This run uses the ASAP7 PDK with modified .lib files. The gates' delay, capacitance and power values were changed, so the results differ from those of the original ASAP7. The other PDK files (.lef, .gds, wire RC) are unchanged.

## src/rtl/moore_seq.sv

```systemverilog
// Moore detector for the serial pattern 1-0-1-0, non-overlapping.
// z is decoded from the state register only, so x never reaches it combinationally.
//
// state | meaning
// S0    | idle, no progress
// S1    | "1" received
// S2    | "10" received
// S3    | "101" received
// S4    | "1010" matched, z=1
module moore_seq (
   input  logic clk,
   input  logic rst,
   input  logic x,
   output logic z
);

   typedef enum logic [2:0] {
      S0 = 3'd0,
      S1 = 3'd1,
      S2 = 3'd2,
      S3 = 3'd3,
      S4 = 3'd4
   } state_t;

   state_t state;
   state_t state_nx;

   always_ff @(posedge clk or negedge rst) begin
      if (!rst) begin
         state <= S0;
      end else begin
         state <= state_nx;
      end
   end

   // S4 restarts from scratch so the trailing "10" of a match is not reused
   always_comb begin
      state_nx = S0;
      z        = 1'b0;
      case (state)
         S0: state_nx = x ? S1 : S0;
         S1: state_nx = x ? S1 : S2;
         S2: state_nx = x ? S3 : S0;
         S3: state_nx = x ? S1 : S4;
         S4: begin
            state_nx = x ? S1 : S0;
            z        = 1'b1;
         end
         default: state_nx = S0;
      endcase
   end

endmodule

```

## config.mk

```make
export PLATFORM = asap7
export DESIGN_NAME = moore_seq
export DESIGN_NICKNAME = d
export VERILOG_FILES = /design/src/rtl/moore_seq.sv
export SDC_FILE = /design/constraint.sdc
export NUM_CORES = 1
export LEC_CHECK = 0
export BC_NLDM_LIB_FILES = /design/modified/asap7sc7p5t_AO_RVT_FF_nldm_211120.lib /design/modified/asap7sc7p5t_INVBUF_RVT_FF_nldm_220122.lib /design/modified/asap7sc7p5t_OA_RVT_FF_nldm_211120.lib /design/modified/asap7sc7p5t_SIMPLE_RVT_FF_nldm_211120.lib /design/modified/asap7sc7p5t_SEQ_RVT_FF_nldm_220123.lib
export BUFFER_PORTS_ARGS = -buffer_cell BUFx2_ASAP7_75t_R
export CORE_AREA = 2 2 6.1 6.3
export CORNER = BC
export DETAILED_ROUTE_END_ITERATION = 8
export DIE_AREA = 0 0 8.1 8.3
export PLACE_DENSITY = 0.3
export SKIP_CTS_REPAIR_TIMING = 1
export SKIP_LAST_GASP = 1
export SLEW_MARGIN = 20
export SYNTH_ARGS = -nofsm -noshare
export SYNTH_HDL_FRONTEND = slang
export SYNTH_SLANG_ARGS = --single-unit
```

## constraint.sdc

```tcl
# times in ps, capacitances in fF
create_clock -name clk -period 230 [get_ports clk]
set_input_delay 69 -clock clk [delete_from_list [all_inputs] [get_ports clk]]
set_output_delay 69 -clock clk [all_outputs]
set_load 2 [all_outputs]
```

## asap7_excerpts/config.mk

```make
# Some lines of asap7/config.mk
# A value set with ?= is a default, which the design's own settings replace.
export DONT_USE_CELLS          = *x1p*_ASAP7* *xp*_ASAP7*
export DONT_USE_CELLS          += SDF* ICG*
export IO_PLACER_H             ?= M4
export IO_PLACER_V             ?= M5
export PLACE_DENSITY ?= 0.60
export MIN_ROUTING_LAYER       ?= M2
export MIN_CLK_ROUTING_LAYER   ?= M4
export MAX_ROUTING_LAYER       ?= M7
```

## asap7_excerpts/tech.lef

```lef
# Some lines of asap7/lef/asap7_tech_1x_201209.lef
LAYER M2
  TYPE ROUTING ;
  DIRECTION HORIZONTAL ;
  WIDTH 0.018 ;
  PITCH 0.045 0.036 ;
END M2
LAYER M3
  TYPE ROUTING ;
  DIRECTION VERTICAL ;
  PITCH 0.036 ;
  WIDTH 0.018 ;
END M3
LAYER M4
  TYPE ROUTING ;
  DIRECTION HORIZONTAL ;
  PITCH 0.048 ;
  WIDTH 0.024 ;
END M4
LAYER M5
  TYPE ROUTING ;
  DIRECTION VERTICAL ;
  PITCH 0.048 ;
  WIDTH 0.024 ;
END M5
LAYER M6
  TYPE ROUTING ;
  DIRECTION HORIZONTAL ;
  PITCH 0.064 ;
  WIDTH 0.032 ;
END M6
LAYER M7
  TYPE ROUTING ;
  DIRECTION VERTICAL ;
  PITCH 0.064 ;
  WIDTH 0.032 ;
  TYPE ROUTING ;
  DIRECTION VERTICAL ;
END M7
# Some lines of asap7/lef/asap7sc7p5t_28_R_1x_220121a.lef
SITE asap7sc7p5t
  CLASS CORE ;
  SIZE 0.054 BY 0.270 ;
END asap7sc7p5t
```

## asap7_excerpts/setRC.tcl

```tcl
# Some lines of asap7/setRC.tcl
# kohm/um and fF/um, for estimates until the routed wires are extracted.
set_layer_rc -layer M2 -resistance 4.62311E-02 -capacitance 1.84542E-01
set_layer_rc -layer M3 -resistance 3.63251E-02 -capacitance 1.53955E-01
set_layer_rc -layer M4 -resistance 2.03083E-02 -capacitance 1.89434E-01
set_layer_rc -layer M5 -resistance 1.93005E-02 -capacitance 1.71593E-01
set_layer_rc -layer M6 -resistance 1.18619E-02 -capacitance 1.76146E-01
set_layer_rc -layer M7 -resistance 1.25311E-02 -capacitance 1.47030E-01
set_wire_rc -signal -resistance 3.23151E-02 -capacitance 1.73323E-01
set_wire_rc -clock -resistance 5.13971E-02 -capacitance 1.44549E-01
```

## asap7_excerpts/modified/cells.lib

```liberty
/* modified .lib (not the original values) */
/* An excerpt, not the whole library; the values are the modified ones that the flow read. Cells:
   for some kinds of gate, the type with the most instances after synthesis of the first run. Some
   cells of the worst setup path after synthesis of the first run are included. Delay tables are
   given for some arcs of that path, cut to the rows and columns near its slews and loads. Further
   tables are examples, with their first few index points only. All files have the units and
   conditions of the first. Everything else is left out. */
/* /design/modified/asap7sc7p5t_AO_RVT_FF_nldm_211120.lib (modified) */
library (asap7sc7p5t_AO_RVT_FF_nldm_211120) {
  delay_model : table_lookup;
  capacitive_load_unit (1,ff);
  leakage_power_unit : "1pW";
  time_unit : "1ps";
  voltage_unit : "1V";
  input_threshold_pct_fall : 50;
  input_threshold_pct_rise : 50;
  nom_voltage : 0.77;
  output_threshold_pct_fall : 50;
  output_threshold_pct_rise : 50;
  slew_lower_threshold_pct_fall : 10;
  slew_lower_threshold_pct_rise : 10;
  slew_upper_threshold_pct_fall : 90;
  slew_upper_threshold_pct_rise : 90;
  lu_table_template (delay_template_7x7_x1) {
    variable_1 : input_net_transition;
    variable_2 : total_output_net_capacitance;
  }
  cell (AO21x1_ASAP7_75t_R) {
    area : 0.08748;
    leakage_power () {
      value : 91.0368;
    }
    pin (Y) {
      direction : output;
      function : "(A1 * A2) + (B)";
      timing () {
        related_pin : "A1";
        timing_sense : positive_unate;
        timing_type : combinational;
        cell_rise (delay_template_7x7_x1) {
          index_1 ("5, 10");
          index_2 ("0.72, 1.44, 2.88");
          values ( \
            "9.96746, 11.8062, 15.0998", \
            "10.6772, 12.519, 15.8081" \
          );
        }
      }
    }
    pin (A1) {
      direction : input;
      capacitance : 0.477406;
    }
    pin (A2) {
      direction : input;
      capacitance : 0.488313;
    }
    pin (B) {
      direction : input;
      capacitance : 0.488537;
    }
  }
}
/* /design/modified/asap7sc7p5t_INVBUF_RVT_FF_nldm_220122.lib (modified) */
library (asap7sc7p5t_INVBUF_RVT_FF_nldm_211120) {
  lu_table_template (delay_template_7x7_x1) {
    variable_1 : input_net_transition;
    variable_2 : total_output_net_capacitance;
  }
  cell (INVx1_ASAP7_75t_R) {
    area : 0.04374;
    pin (Y) {
      direction : output;
      function : "!A";
      timing () {
        related_pin : "A";
        timing_sense : negative_unate;
        timing_type : combinational;
        cell_rise (delay_template_7x7_x1) {
          index_1 ("10, 20, 40, 80");
          index_2 ("0.72, 1.44");
          values ( \
            "6.08402, 8.07062", \
            "7.99143, 10.6302", \
            "10.656, 14.1553", \
            "14.3225, 19.127" \
          );
        }
      }
    }
    pin (A) {
      direction : input;
      capacitance : 0.670042;
    }
  }
  cell (INVx2_ASAP7_75t_R) {
    area : 0.05832;
    leakage_power () {
      value : 101.763;
    }
    pin (Y) {
      direction : output;
      function : "!A";
    }
    pin (A) {
      direction : input;
      capacitance : 1.29404;
    }
  }
}
/* /design/modified/asap7sc7p5t_SIMPLE_RVT_FF_nldm_211120.lib (modified) */
library (asap7sc7p5t_SIMPLE_RVT_FF_nldm_250407) {
  lu_table_template (delay_template_7x7) {
    variable_1 : input_net_transition;
    variable_2 : total_output_net_capacitance;
  }
  power_lut_template (power_template_7x7) {
    variable_1 : input_transition_time;
    variable_2 : total_output_net_capacitance;
  }
  cell (AND3x1_ASAP7_75t_R) {
    area : 0.08748;
    cell_leakage_power : 87.0511;
    leakage_power () {
      value : 87.0511;
    }
    pin (Y) {
      direction : output;
      function : "(A * B * C)";
      timing () {
        related_pin : "A";
        timing_sense : positive_unate;
        timing_type : combinational;
        cell_rise (delay_template_7x7) {
          index_1 ("5, 10, 20");
          index_2 ("1.44, 2.88");
          values ( \
            "22.1821, 27.4775", \
            "23.686, 28.9732", \
            "26.7175, 32.0214" \
          );
        }
      }
      internal_power () {
        related_pin : "C";
        rise_power (power_template_7x7) {
          index_1 ("5, 10, 20");
          index_2 ("0.72, 1.44, 2.88");
          values ( \
            "0.485247, 0.498425, 0.514327", \
            "0.470939, 0.483975, 0.499926", \
            "0.457664, 0.466191, 0.480401" \
          );
        }
      }
    }
    pin (A) {
      direction : input;
      capacitance : 0.757854;
    }
    pin (B) {
      direction : input;
      capacitance : 0.710439;
    }
    pin (C) {
      direction : input;
      capacitance : 0.748684;
    }
  }
  cell (NOR2x1_ASAP7_75t_R) {
    area : 0.08748;
    cell_leakage_power : 62.3871;
    leakage_power () {
      value : 62.3871;
    }
    pin (Y) {
      direction : output;
      function : "(!A * !B)";
      timing () {
        related_pin : "A";
        timing_sense : negative_unate;
        timing_type : combinational;
        cell_rise (delay_template_7x7) {
          index_1 ("5, 10, 20");
          index_2 ("0.72, 1.44");
          values ( \
            "6.45256, 8.24906", \
            "7.61158, 9.46542", \
            "9.10477, 11.3151" \
          );
        }
      }
    }
    pin (A) {
      direction : input;
      capacitance : 1.1657;
    }
    pin (B) {
      direction : input;
      capacitance : 1.18148;
    }
  }
  cell (OR2x6_ASAP7_75t_R) {
    area : 0.17496;
    cell_leakage_power : 495.479;
    leakage_power () {
      value : 495.479;
    }
    pin (Y) {
      direction : output;
      function : "(A) + (B)";
      timing () {
        related_pin : "A";
        timing_sense : positive_unate;
        timing_type : combinational;
        cell_rise (delay_template_7x7) {
          index_1 ("5, 10, 20");
          index_2 ("2.88, 5.76");
          values ( \
            "18.4292, 20.7814", \
            "20.3629, 22.7097", \
            "24.1224, 26.4562" \
          );
        }
      }
      internal_power () {
        related_pin : "B";
        rise_power (power_template_7x7) {
          index_1 ("5, 10, 20");
          index_2 ("2.88, 5.76");
          values ( \
            "2.21356, 2.25693", \
            "2.20321, 2.24431", \
            "2.19971, 2.22476" \
          );
        }
      }
    }
    pin (A) {
      direction : input;
      capacitance : 0.868109;
    }
    pin (B) {
      direction : input;
      capacitance : 0.864404;
    }
  }
  cell (TIEHIx1_ASAP7_75t_R) {
    area : 0.04374;
    cell_leakage_power : 1.59997;
    leakage_power () {
      value : 1.59997;
    }
    pin (H) {
      direction : output;
      function : "1";
    }
  }
}
/* /design/modified/asap7sc7p5t_SEQ_RVT_FF_nldm_220123.lib (modified) */
library (asap7sc7p5t_SEQ_RVT_FF_nldm_220123) {
  lu_table_template (delay_template_7x7) {
    variable_1 : input_net_transition;
    variable_2 : total_output_net_capacitance;
  }
  power_lut_template (passive_power_template_7x1) {
    variable_1 : input_transition_time;
  }
  cell (DFFASRHQNx1_ASAP7_75t_R) {
    area : 0.37908;
    leakage_power () {
      value : 253.592;
    }
    pin (QN) {
      direction : output;
      function : "IQN";
      timing () {
        related_pin : "CLK";
        timing_sense : non_unate;
        timing_type : rising_edge;
        cell_fall (delay_template_7x7) {
          index_1 ("5, 10");
          index_2 ("1.44, 2.88, 5.76, 11.52");
          values ( \
            "33.1614, 38.3404, 46.2397, 58.9791", \
            "34.4219, 39.6015, 47.4984, 60.2373" \
          );
        }
      }
    }
    pin (CLK) {
      direction : input;
      capacitance : 0.407553;
      internal_power () {
        when : "(!D * !RESETN * !SETN * !QN)";
        rise_power (passive_power_template_7x1) {
          index_1 ("5, 10, 20");
          values ( \
            "0.478335, 0.471414, 0.46471" \
          );
        }
      }
    }
    pin (D) {
      direction : input;
      capacitance : 0.504977;
    }
    pin (RESETN) {
      direction : input;
      capacitance : 0.650356;
    }
    pin (SETN) {
      direction : input;
      capacitance : 0.943213;
    }
    ff (IQN,IQNN) {
      clear : "!SETN";
      clocked_on : "CLK";
      next_state : "!D";
      preset : "!RESETN";
    }
  }
}
```

# results with the modified .lib
Word level (Yosys, flattened, before mapping)
Index checks and enable logic that the tools add are counted.
Operators by class
  reduce and logical (&&, ||, !) cells: 2
  equality and inequality tests: 4
  multiplexer cells: 6
Operator list (count)
  $pmux W3 S4: 1
  $eq A3 B2 Y1 const B: 2
  $mux W2: 2
  $eq A3 B1 Y1 const B: 1
  $eq A3 B3 Y1 const B: 1
  $logic_not A3 Y1: 1
  $mux W3: 1
  $mux W1: 2
  $reduce_or A2 Y1: 1
Storage, ports and cells
  logic and storage cells: 13
  register bits after elaboration: 3
  input port bits: 3

Depth between registers and ports, before layout
Gate-level depths: netlist of the first run.
  depth after elaboration: 3
  depth in mapped cells: 3
  depth with buffers taken out: 3

Least setup slack after synthesis of the first run
OpenSTA, ideal clock, no wires.
  kind: reg2out
  from: register state[2]
  to: output z
  cell stages (with the launch flop): 3
  data arrival time: 73.1 ps
  data required time: 161.0 ps
  setup slack: 87.9 ps
  cells stage by stage: DFFASRHQNx1 > INVx1 > AND3x1
Between the ends
  longest elaborated chain between the ends: 2
Ends and longest elaborated chain
  start: declaration: line 25  | state_t state;
  start signal: assignment: line 32  | state <= state_nx;
  $eq A3 B3 Y1: line 40  | case (state)
  $mux W1: line 40
  end: declaration: line 14  | output logic z
Every way passes these cells.

Worst setup path in the final report of the first run
Ends and elaborated chain as after synthesis.

Use of the excerpt's cells after synthesis of the first run
Instances and area
  DFFASRHQNx1: count 3, area of all instances 1.137 sq um
  AND3x1: count 3, area of all instances 0.262 sq um
  OR2x6: count 1, area of all instances 0.175 sq um
  AO21x1: count 1, area of all instances 0.087 sq um
  NOR2x1: count 1, area of all instances 0.087 sq um
  INVx2: count 1, area of all instances 0.058 sq um
  INVx1: count 1, area of all instances 0.044 sq um
  TIEHIx1: count 1, area of all instances 0.044 sq um
  other types (2): count 2, area of all instances 0.190 sq um
  all cells: count 14, area of all instances 2.085 sq um

Slew, load and delay along the worst setup path after synthesis of the first run
OpenSTA, ideal clock, no wires.
Start of the path
  kind: reg2out
  launch clock arrival: 0.0 ps
Arcs
  DFFASRHQNx1: pins CLK -> QN, transitions rise -> fall, input slew 0.0 ps, fanout 5, output load 3.44 fF, cell delay 38.6 ps
  INVx1: pins A -> Y, transitions fall -> rise, input slew 24.2 ps, fanout 1, output load 0.76 fF, cell delay 8.7 ps
  AND3x1: pins A -> Y, transitions rise -> rise, input slew 10.3 ps, fanout 1, output load 2.00 fF, cell delay 25.8 ps
End of the path
  data arrival time: 73.1 ps
  data required time: 161.0 ps
  setup slack: 87.9 ps

# results with the modified .lib
==> results of run 1 <==
==> routing by layer <==
metal,vias to the layer above,wire (um)
M7,-,0
M6,0,0
M5,0,3
M4,1,3
M3,10,11
M2,84,18
M1,59,-
==> cell usage after synthesis, drive strengths merged <==
cell,count,share of area [%]
OR2,1,8.4
AND4,1,4.9
DFFASRHQN,3,55
INV,2,4.9
AO21,1,4.2
TIEHI,1,2.1
AND2,1,4.2
NOR2,1,4.2
AND3,3,13
==> critical path, delay by kind of cell, from the launching register on <==
kind          cells  cell delay [ps]
buf+inv           2               26
simple gates      1               20
flops             1               42
==> where the power goes <==
group | internal (W) | leakage, nW | switching (W) | total, W
combinational | 0.00000545 | 1.48 | 0.00000246 | 0.00000791
sequential | 0.0000220 | 0.438 | 0.00000188 | 0.0000239
clock | 0.0000323 | 0.411 | 0.00000805 | 0.0000403
==> logic make-up (layout without fill, tap and decap cells) <==
| logic type | count (synthesis) | count (layout) |
|---|---|---|
| AND/OR/NAND/NOR | 7 | 7 |
| flip-flops | 3 | 3 |
| buffers and inverters | 2 | 9 |
| other | 1 | 3 |
| AO/OA/AOI/OAI | 1 | 1 |
==> metrics by stage <==
stage | total power (W) | instance area, sq um
3_5_place_dp | 0.0000321 | 3.27
3_3_place_gp | 0.0000320 | 3.27
5_1_grt | 0.0000740 | 3.56
6_report | 0.0000721 | 3.56
2_1_floorplan | 0.0000299 | 2.17
4_1_cts | 0.0000725 | 3.56
==> worst paths after layout <==
path,startpoint,to,slack [ps],depth (start not counted)
worst max-delay path,state[2]$_DFF_PN0_,z,47,3
worst min-delay path,rst,state[0]$_DFF_PN0_,40,1
worst max register to register,state[1]$_DFF_PN0_,state[1]$_DFF_PN0_,121,3
worst min register to register,state[2]$_DFF_PN0_,state[2]$_DFF_PN0_,46,1
max in group asynchronous,rst,state[2]$_DFF_PN0_,181,1
min in group clk,state[2]$_DFF_PN0_,state[2]$_DFF_PN0_,46,1
==> final cells by class <==
type / instances / area (sq um)
inverter: 2 / 0.102
tap: 30 / 0.875
tie: 3 / 0.131
sequential: 3 / 1.14
fill: 80 / 12.6
multi-input combinational: 8 / 0.802
clock buffer: 4 / 0.292
timing repair buffer: 3 / 0.219
==> impl_metrics.env, run 1 <==
export IMPL_outcome="finished, final reports clean"
export IMPL_endpoint_kind="output port"
export IMPL_start_util_pct=12.9
export IMPL_wl_per_cell_um=0.679
export IMPL_ys_seq_elements=3
export IMPL_clock_latency_ps=26
export IMPL_diodes=0
export IMPL_wirelength_um=36
export IMPL_first_pass_iters=1
export IMPL_port_buffers=3
export IMPL_cts_root_buffer="BUFx2"
export IMPL_grt_pass1_wl_um=58
export IMPL_post_route_util_pct=22.0
export IMPL_grt_start_max_net_pins=6
export IMPL_m2_usage_pct=1.71
export IMPL_viasPerCell=2.91
export IMPL_fin_tns_setup_ps=0
export IMPL_synth_cell_area_sq_um=2.09
export IMPL_vias=154
export IMPL_synth_compound_area_share_pct=4.20
export IMPL_fin_nets=27
export IMPL_synthSimpleGateAreaFrac_pct=34.3
export IMPL_clock_path_buffers=2
export IMPL_syn_area_per_cell_sq_um=0.149
export IMPL_core_area_sq_um=16.2
export IMPL_grt_use_total_pct=0.835
export IMPL_hold_violations=0
export IMPL_synth_distinct_cells=10
export IMPL_drive_gt1_share_pct=43.5
export IMPL_finalWorstSetupSlack_ps=47.0
export IMPL_arrival_ps=114
export IMPL_top_usage_layer="M2"
export IMPL_cp_slowest_cell="DFFASRHQNx1"
export IMPL_largest_reg_flops=3
export IMPL_cts_buffers=3
export IMPL_dieWidth_um=8.10
export IMPL_globalRoute_totalOverflow=0
export IMPL_synthCells=14
export IMPL_post_dp_hpwl_um=33
export IMPL_routabilityCongestion=0.465
export IMPL_num_rows=15
export IMPL_layout_commonest_cell="BUFx2"
export IMPL_drtAntennaViolNets=0
export IMPL_setup_viol=0
export IMPL_final_instance_count_excl_fill=53
export IMPL_use_m3_pct=0.836
export IMPL_hp_class="input port to asynchronous set/reset pin"
export IMPL_crit_path_cell_trace="INVx1 > AND3x1 > BUFx2"
export IMPL_whs_ps=40.0
export IMPL_p_leak_nw=2.33
export IMPL_yosys_warnings=1
export IMPL_largestRegisters="state (3)"
export IMPL_clock_skew_ps=0.674
export IMPL_period_needed_ps=183
export IMPL_ios=4
export IMPL_detailedPlace_worstSlack_ps=73.6
export IMPL_drtIter0Drc=0
export IMPL_slowest_delay_ps=42
export IMPL_finalCritPeriodShare_pct=79.6
export IMPL_slew_headroom_pct=91.0
export IMPL_synth_comb_area_leader="simple AND/OR/NAND/NOR gates"
export IMPL_final_cell_mix="BUFx2 (7), AND3x1 (3), DFFASRHQNx1 (3), TIEHIx1 (3)"
export IMPL_synth_xor_area_share_pct=0
export IMPL_power_density_nw_per_um2=20300
export IMPL_ir_worst_vdd_mv=2.71
export IMPL_syn_to_final_growth_pct=70.6
export IMPL_cts_tree="built"
export IMPL_critPathLaunchType="flop"
export IMPL_max_cap_violations=0
export IMPL_worst_pin_slew_ps=28.7
export IMPL_worstPathMaxFanout=5
export IMPL_clkTransAtPathRegs_ps=7
export IMPL_rsz0062_at_grt="no"
export IMPL_finalMaxSlewViolations=0
export IMPL_yosysSeqAreaShare_pct=54.5
export IMPL_fmax_mhz=5470
export IMPL_grt_pass1_vias=146
export IMPL_cp_required_ps=161
export IMPL_die_y_um=8.30
export IMPL_numClockSinks=3
export IMPL_die_area_sq_um=67.2
export IMPL_path_class="flop to output port"
export IMPL_dp_cells=49
export IMPL_htree_num_levels=1
export IMPL_synthAdderAreaFrac_pct=0
export IMPL_drc_errors=0
export IMPL_use_m4_pct=0.660
export IMPL_top_register="state"
Note: power is estimated with default switching activity, not from simulation.
==> run 2, diff against run 1 <==
- clock period: 230 -> 168 ps (I/O delays scaled with it)
# results with the modified .lib
==> impl_metrics.env, run 2 (synthesis gave the netlist of run 1 again) <==
export IMPL_endpoint_kind="output port"
export IMPL_drive_gt1_share_pct=45.8
export IMPL_outcome="finished, final reports clean"
export IMPL_start_util_pct=12.9
export IMPL_final_instance_count_excl_fill=54
export IMPL_clkTransAtPathRegs_ps=7
export IMPL_p_sw_w=0.0000166
export IMPL_rsz0062_at_grt="no"
export IMPL_wirelength_um=34
export IMPL_cts_root_buffer="BUFx2"
export IMPL_pwr_share_comb_pct=11.8
export IMPL_drtIter0Drc=6
export IMPL_num_rows=15
export IMPL_ios=4
export IMPL_layout_commonest_cell="BUFx2"
export IMPL_syn_to_final_growth_pct=74.8
export IMPL_seqPwrFrac_pct=32.7
export IMPL_numClockSinks=3
export IMPL_grt_use_total_pct=0.814
export IMPL_worstPathMaxFanout=4
export IMPL_power_internal_w=0.0000823
export IMPL_grt_pass1_wl_um=57
export IMPL_core_area_sq_um=16.2
export IMPL_slew_headroom_pct=91.2
export IMPL_post_dp_hpwl_um=30.8
export IMPL_hold_violations=0
export IMPL_fmax_mhz=6370
export IMPL_setup_viol=0
export IMPL_p_leak_nw=2.66
export IMPL_cp_slowest_cell="DFFASRHQNx1"
export IMPL_clock_latency_ps=26
export IMPL_crit_path_cell_trace="AND3x1 > BUFx2"
export IMPL_ir_worst_vdd_mv=4.69
export IMPL_fin_tns_setup_ps=0
export IMPL_drc_errors=0
export IMPL_crit_start="state[0]$_DFF_PN0_"
export IMPL_wl_per_cell_um=0.630
export IMPL_max_cap_violations=0
export IMPL_routabilityCongestion=0.465
export IMPL_largestRegisters="state (3)"
export IMPL_clkPwrFrac_pct=55.5
export IMPL_slowest_delay_ps=40
export IMPL_cts_buffers=3
export IMPL_htree_num_levels=1
export IMPL_dieWidth_um=8.10
export IMPL_first_pass_iters=2
export IMPL_vias=137
export IMPL_fin_nets=28
export IMPL_p_total_w=0.0000990
export IMPL_die_area_sq_um=67.2
export IMPL_critPathLaunchType="flop"
export IMPL_worst_pin_slew_ps=28.2
export IMPL_finalCritPeriodShare_pct=93.4
export IMPL_switching_share_pct=16.8
export IMPL_viasPerCell=2.54
export IMPL_diodes=0
export IMPL_globalRoute_totalOverflow=0
export IMPL_grt_start_max_net_pins=6
export IMPL_grt_pass1_vias=155
export IMPL_clock_path_buffers=2
export IMPL_port_buffers=3
export IMPL_largest_reg_flops=3
export IMPL_die_y_um=8.30
export IMPL_final_cell_mix="BUFx2 (7), AND3x1 (3), DFFASRHQNx1 (3), TIEHIx1 (3)"
export IMPL_period_needed_ps=157
export IMPL_power_density_nw_per_um2=27200
export IMPL_top_register="state"
export IMPL_dp_cells=49
export IMPL_arrival_ps=107
export IMPL_cts_tree="built"
export IMPL_drtAntennaViolNets=0
export IMPL_clock_skew_ps=0.629
export IMPL_hp_class="input port to asynchronous set/reset pin"
export IMPL_r2r_start="state[1]$_DFF_PN0_"
export IMPL_cp_required_ps=118
export IMPL_finalMaxSlewViolations=0
export IMPL_path_class="flop to output port"
## run 2: cell count changes in the layout (fill, tap and decap cells not counted), sizes merged
cell and delta:
BUF +1
## run 2: final timing paths
kind | to | slack [ps] | depth (start not counted)
max reg2reg | state[1]$_DFF_PN0_ | 59 | 3
min reg2reg | state[2]$_DFF_PN0_ | 49 | 2
min | state[1]$_DFF_PN0_ | 21 | 1
min in group clk | state[0]$_DFF_PN0_ | 48 | 2
max in group asynchronous | state[0]$_DFF_PN0_ | 138 | 1
max | z | 11 | 2
## run 2: cell type report
class	instances	area, sq um
Inverter	2	0.102
Tie cell	3	0.131
Clock buffer	4	0.292
Timing Repair Buffer	4	0.306
Sequential cell	3	1.14
Multi-Input combinational cell	8	0.802
Fill cell	82	12.5
Tap cell	30	0.875
## run 2: critical path: cells and delay by family, from the launching register on
kind,cells,cell delay [ps]
buf+inv,1,17
flops,1,40
simple gates,1,24
## run 2: through the flow
| stage | setup slack [ps] | util, % | cell area (sq um) | hold slack [ps] |
|---|---|---|---|---|
| floorplan | 44.5 | - | 2.17 | 36.5 |
| global placement | 29.9 | 20.2 | 3.27 | 47.2 |
| detailed placement | 29.9 | 20.2 | 3.27 | 46.2 |
| CTS | 2.12 | 22.0 | 3.56 | 21.2 |
| global route | 6.06 | 22.5 | 3.65 | 20.1 |
| finish | 11.0 | 22.5 | 3.65 | 21.4 |
## run 2: routing by layer
layer	share of wire, %	routed length [um]	track usage, %
M2	44	15	1.35
M6	0	0	0
M5	8.8	3	1.12
M4	12	4	0.720
M3	32	11	1.02
M7	0	0	0
## run 2: power by group through the flow
stage / sequential, W / clock (W) / combinational [W]
6_report: 0.0000323 / 0.0000549 / 0.0000117
5_1_grt: 0.0000325 / 0.0000578 / 0.0000122
4_1_cts: 0.0000327 / 0.0000557 / 0.0000108
3_5_place_dp: 0.0000330 / 0 / 0.0000108
3_3_place_gp: 0.0000331 / 0 / 0.0000108
2_1_floorplan: 0.0000326 / 0 / 0.00000831
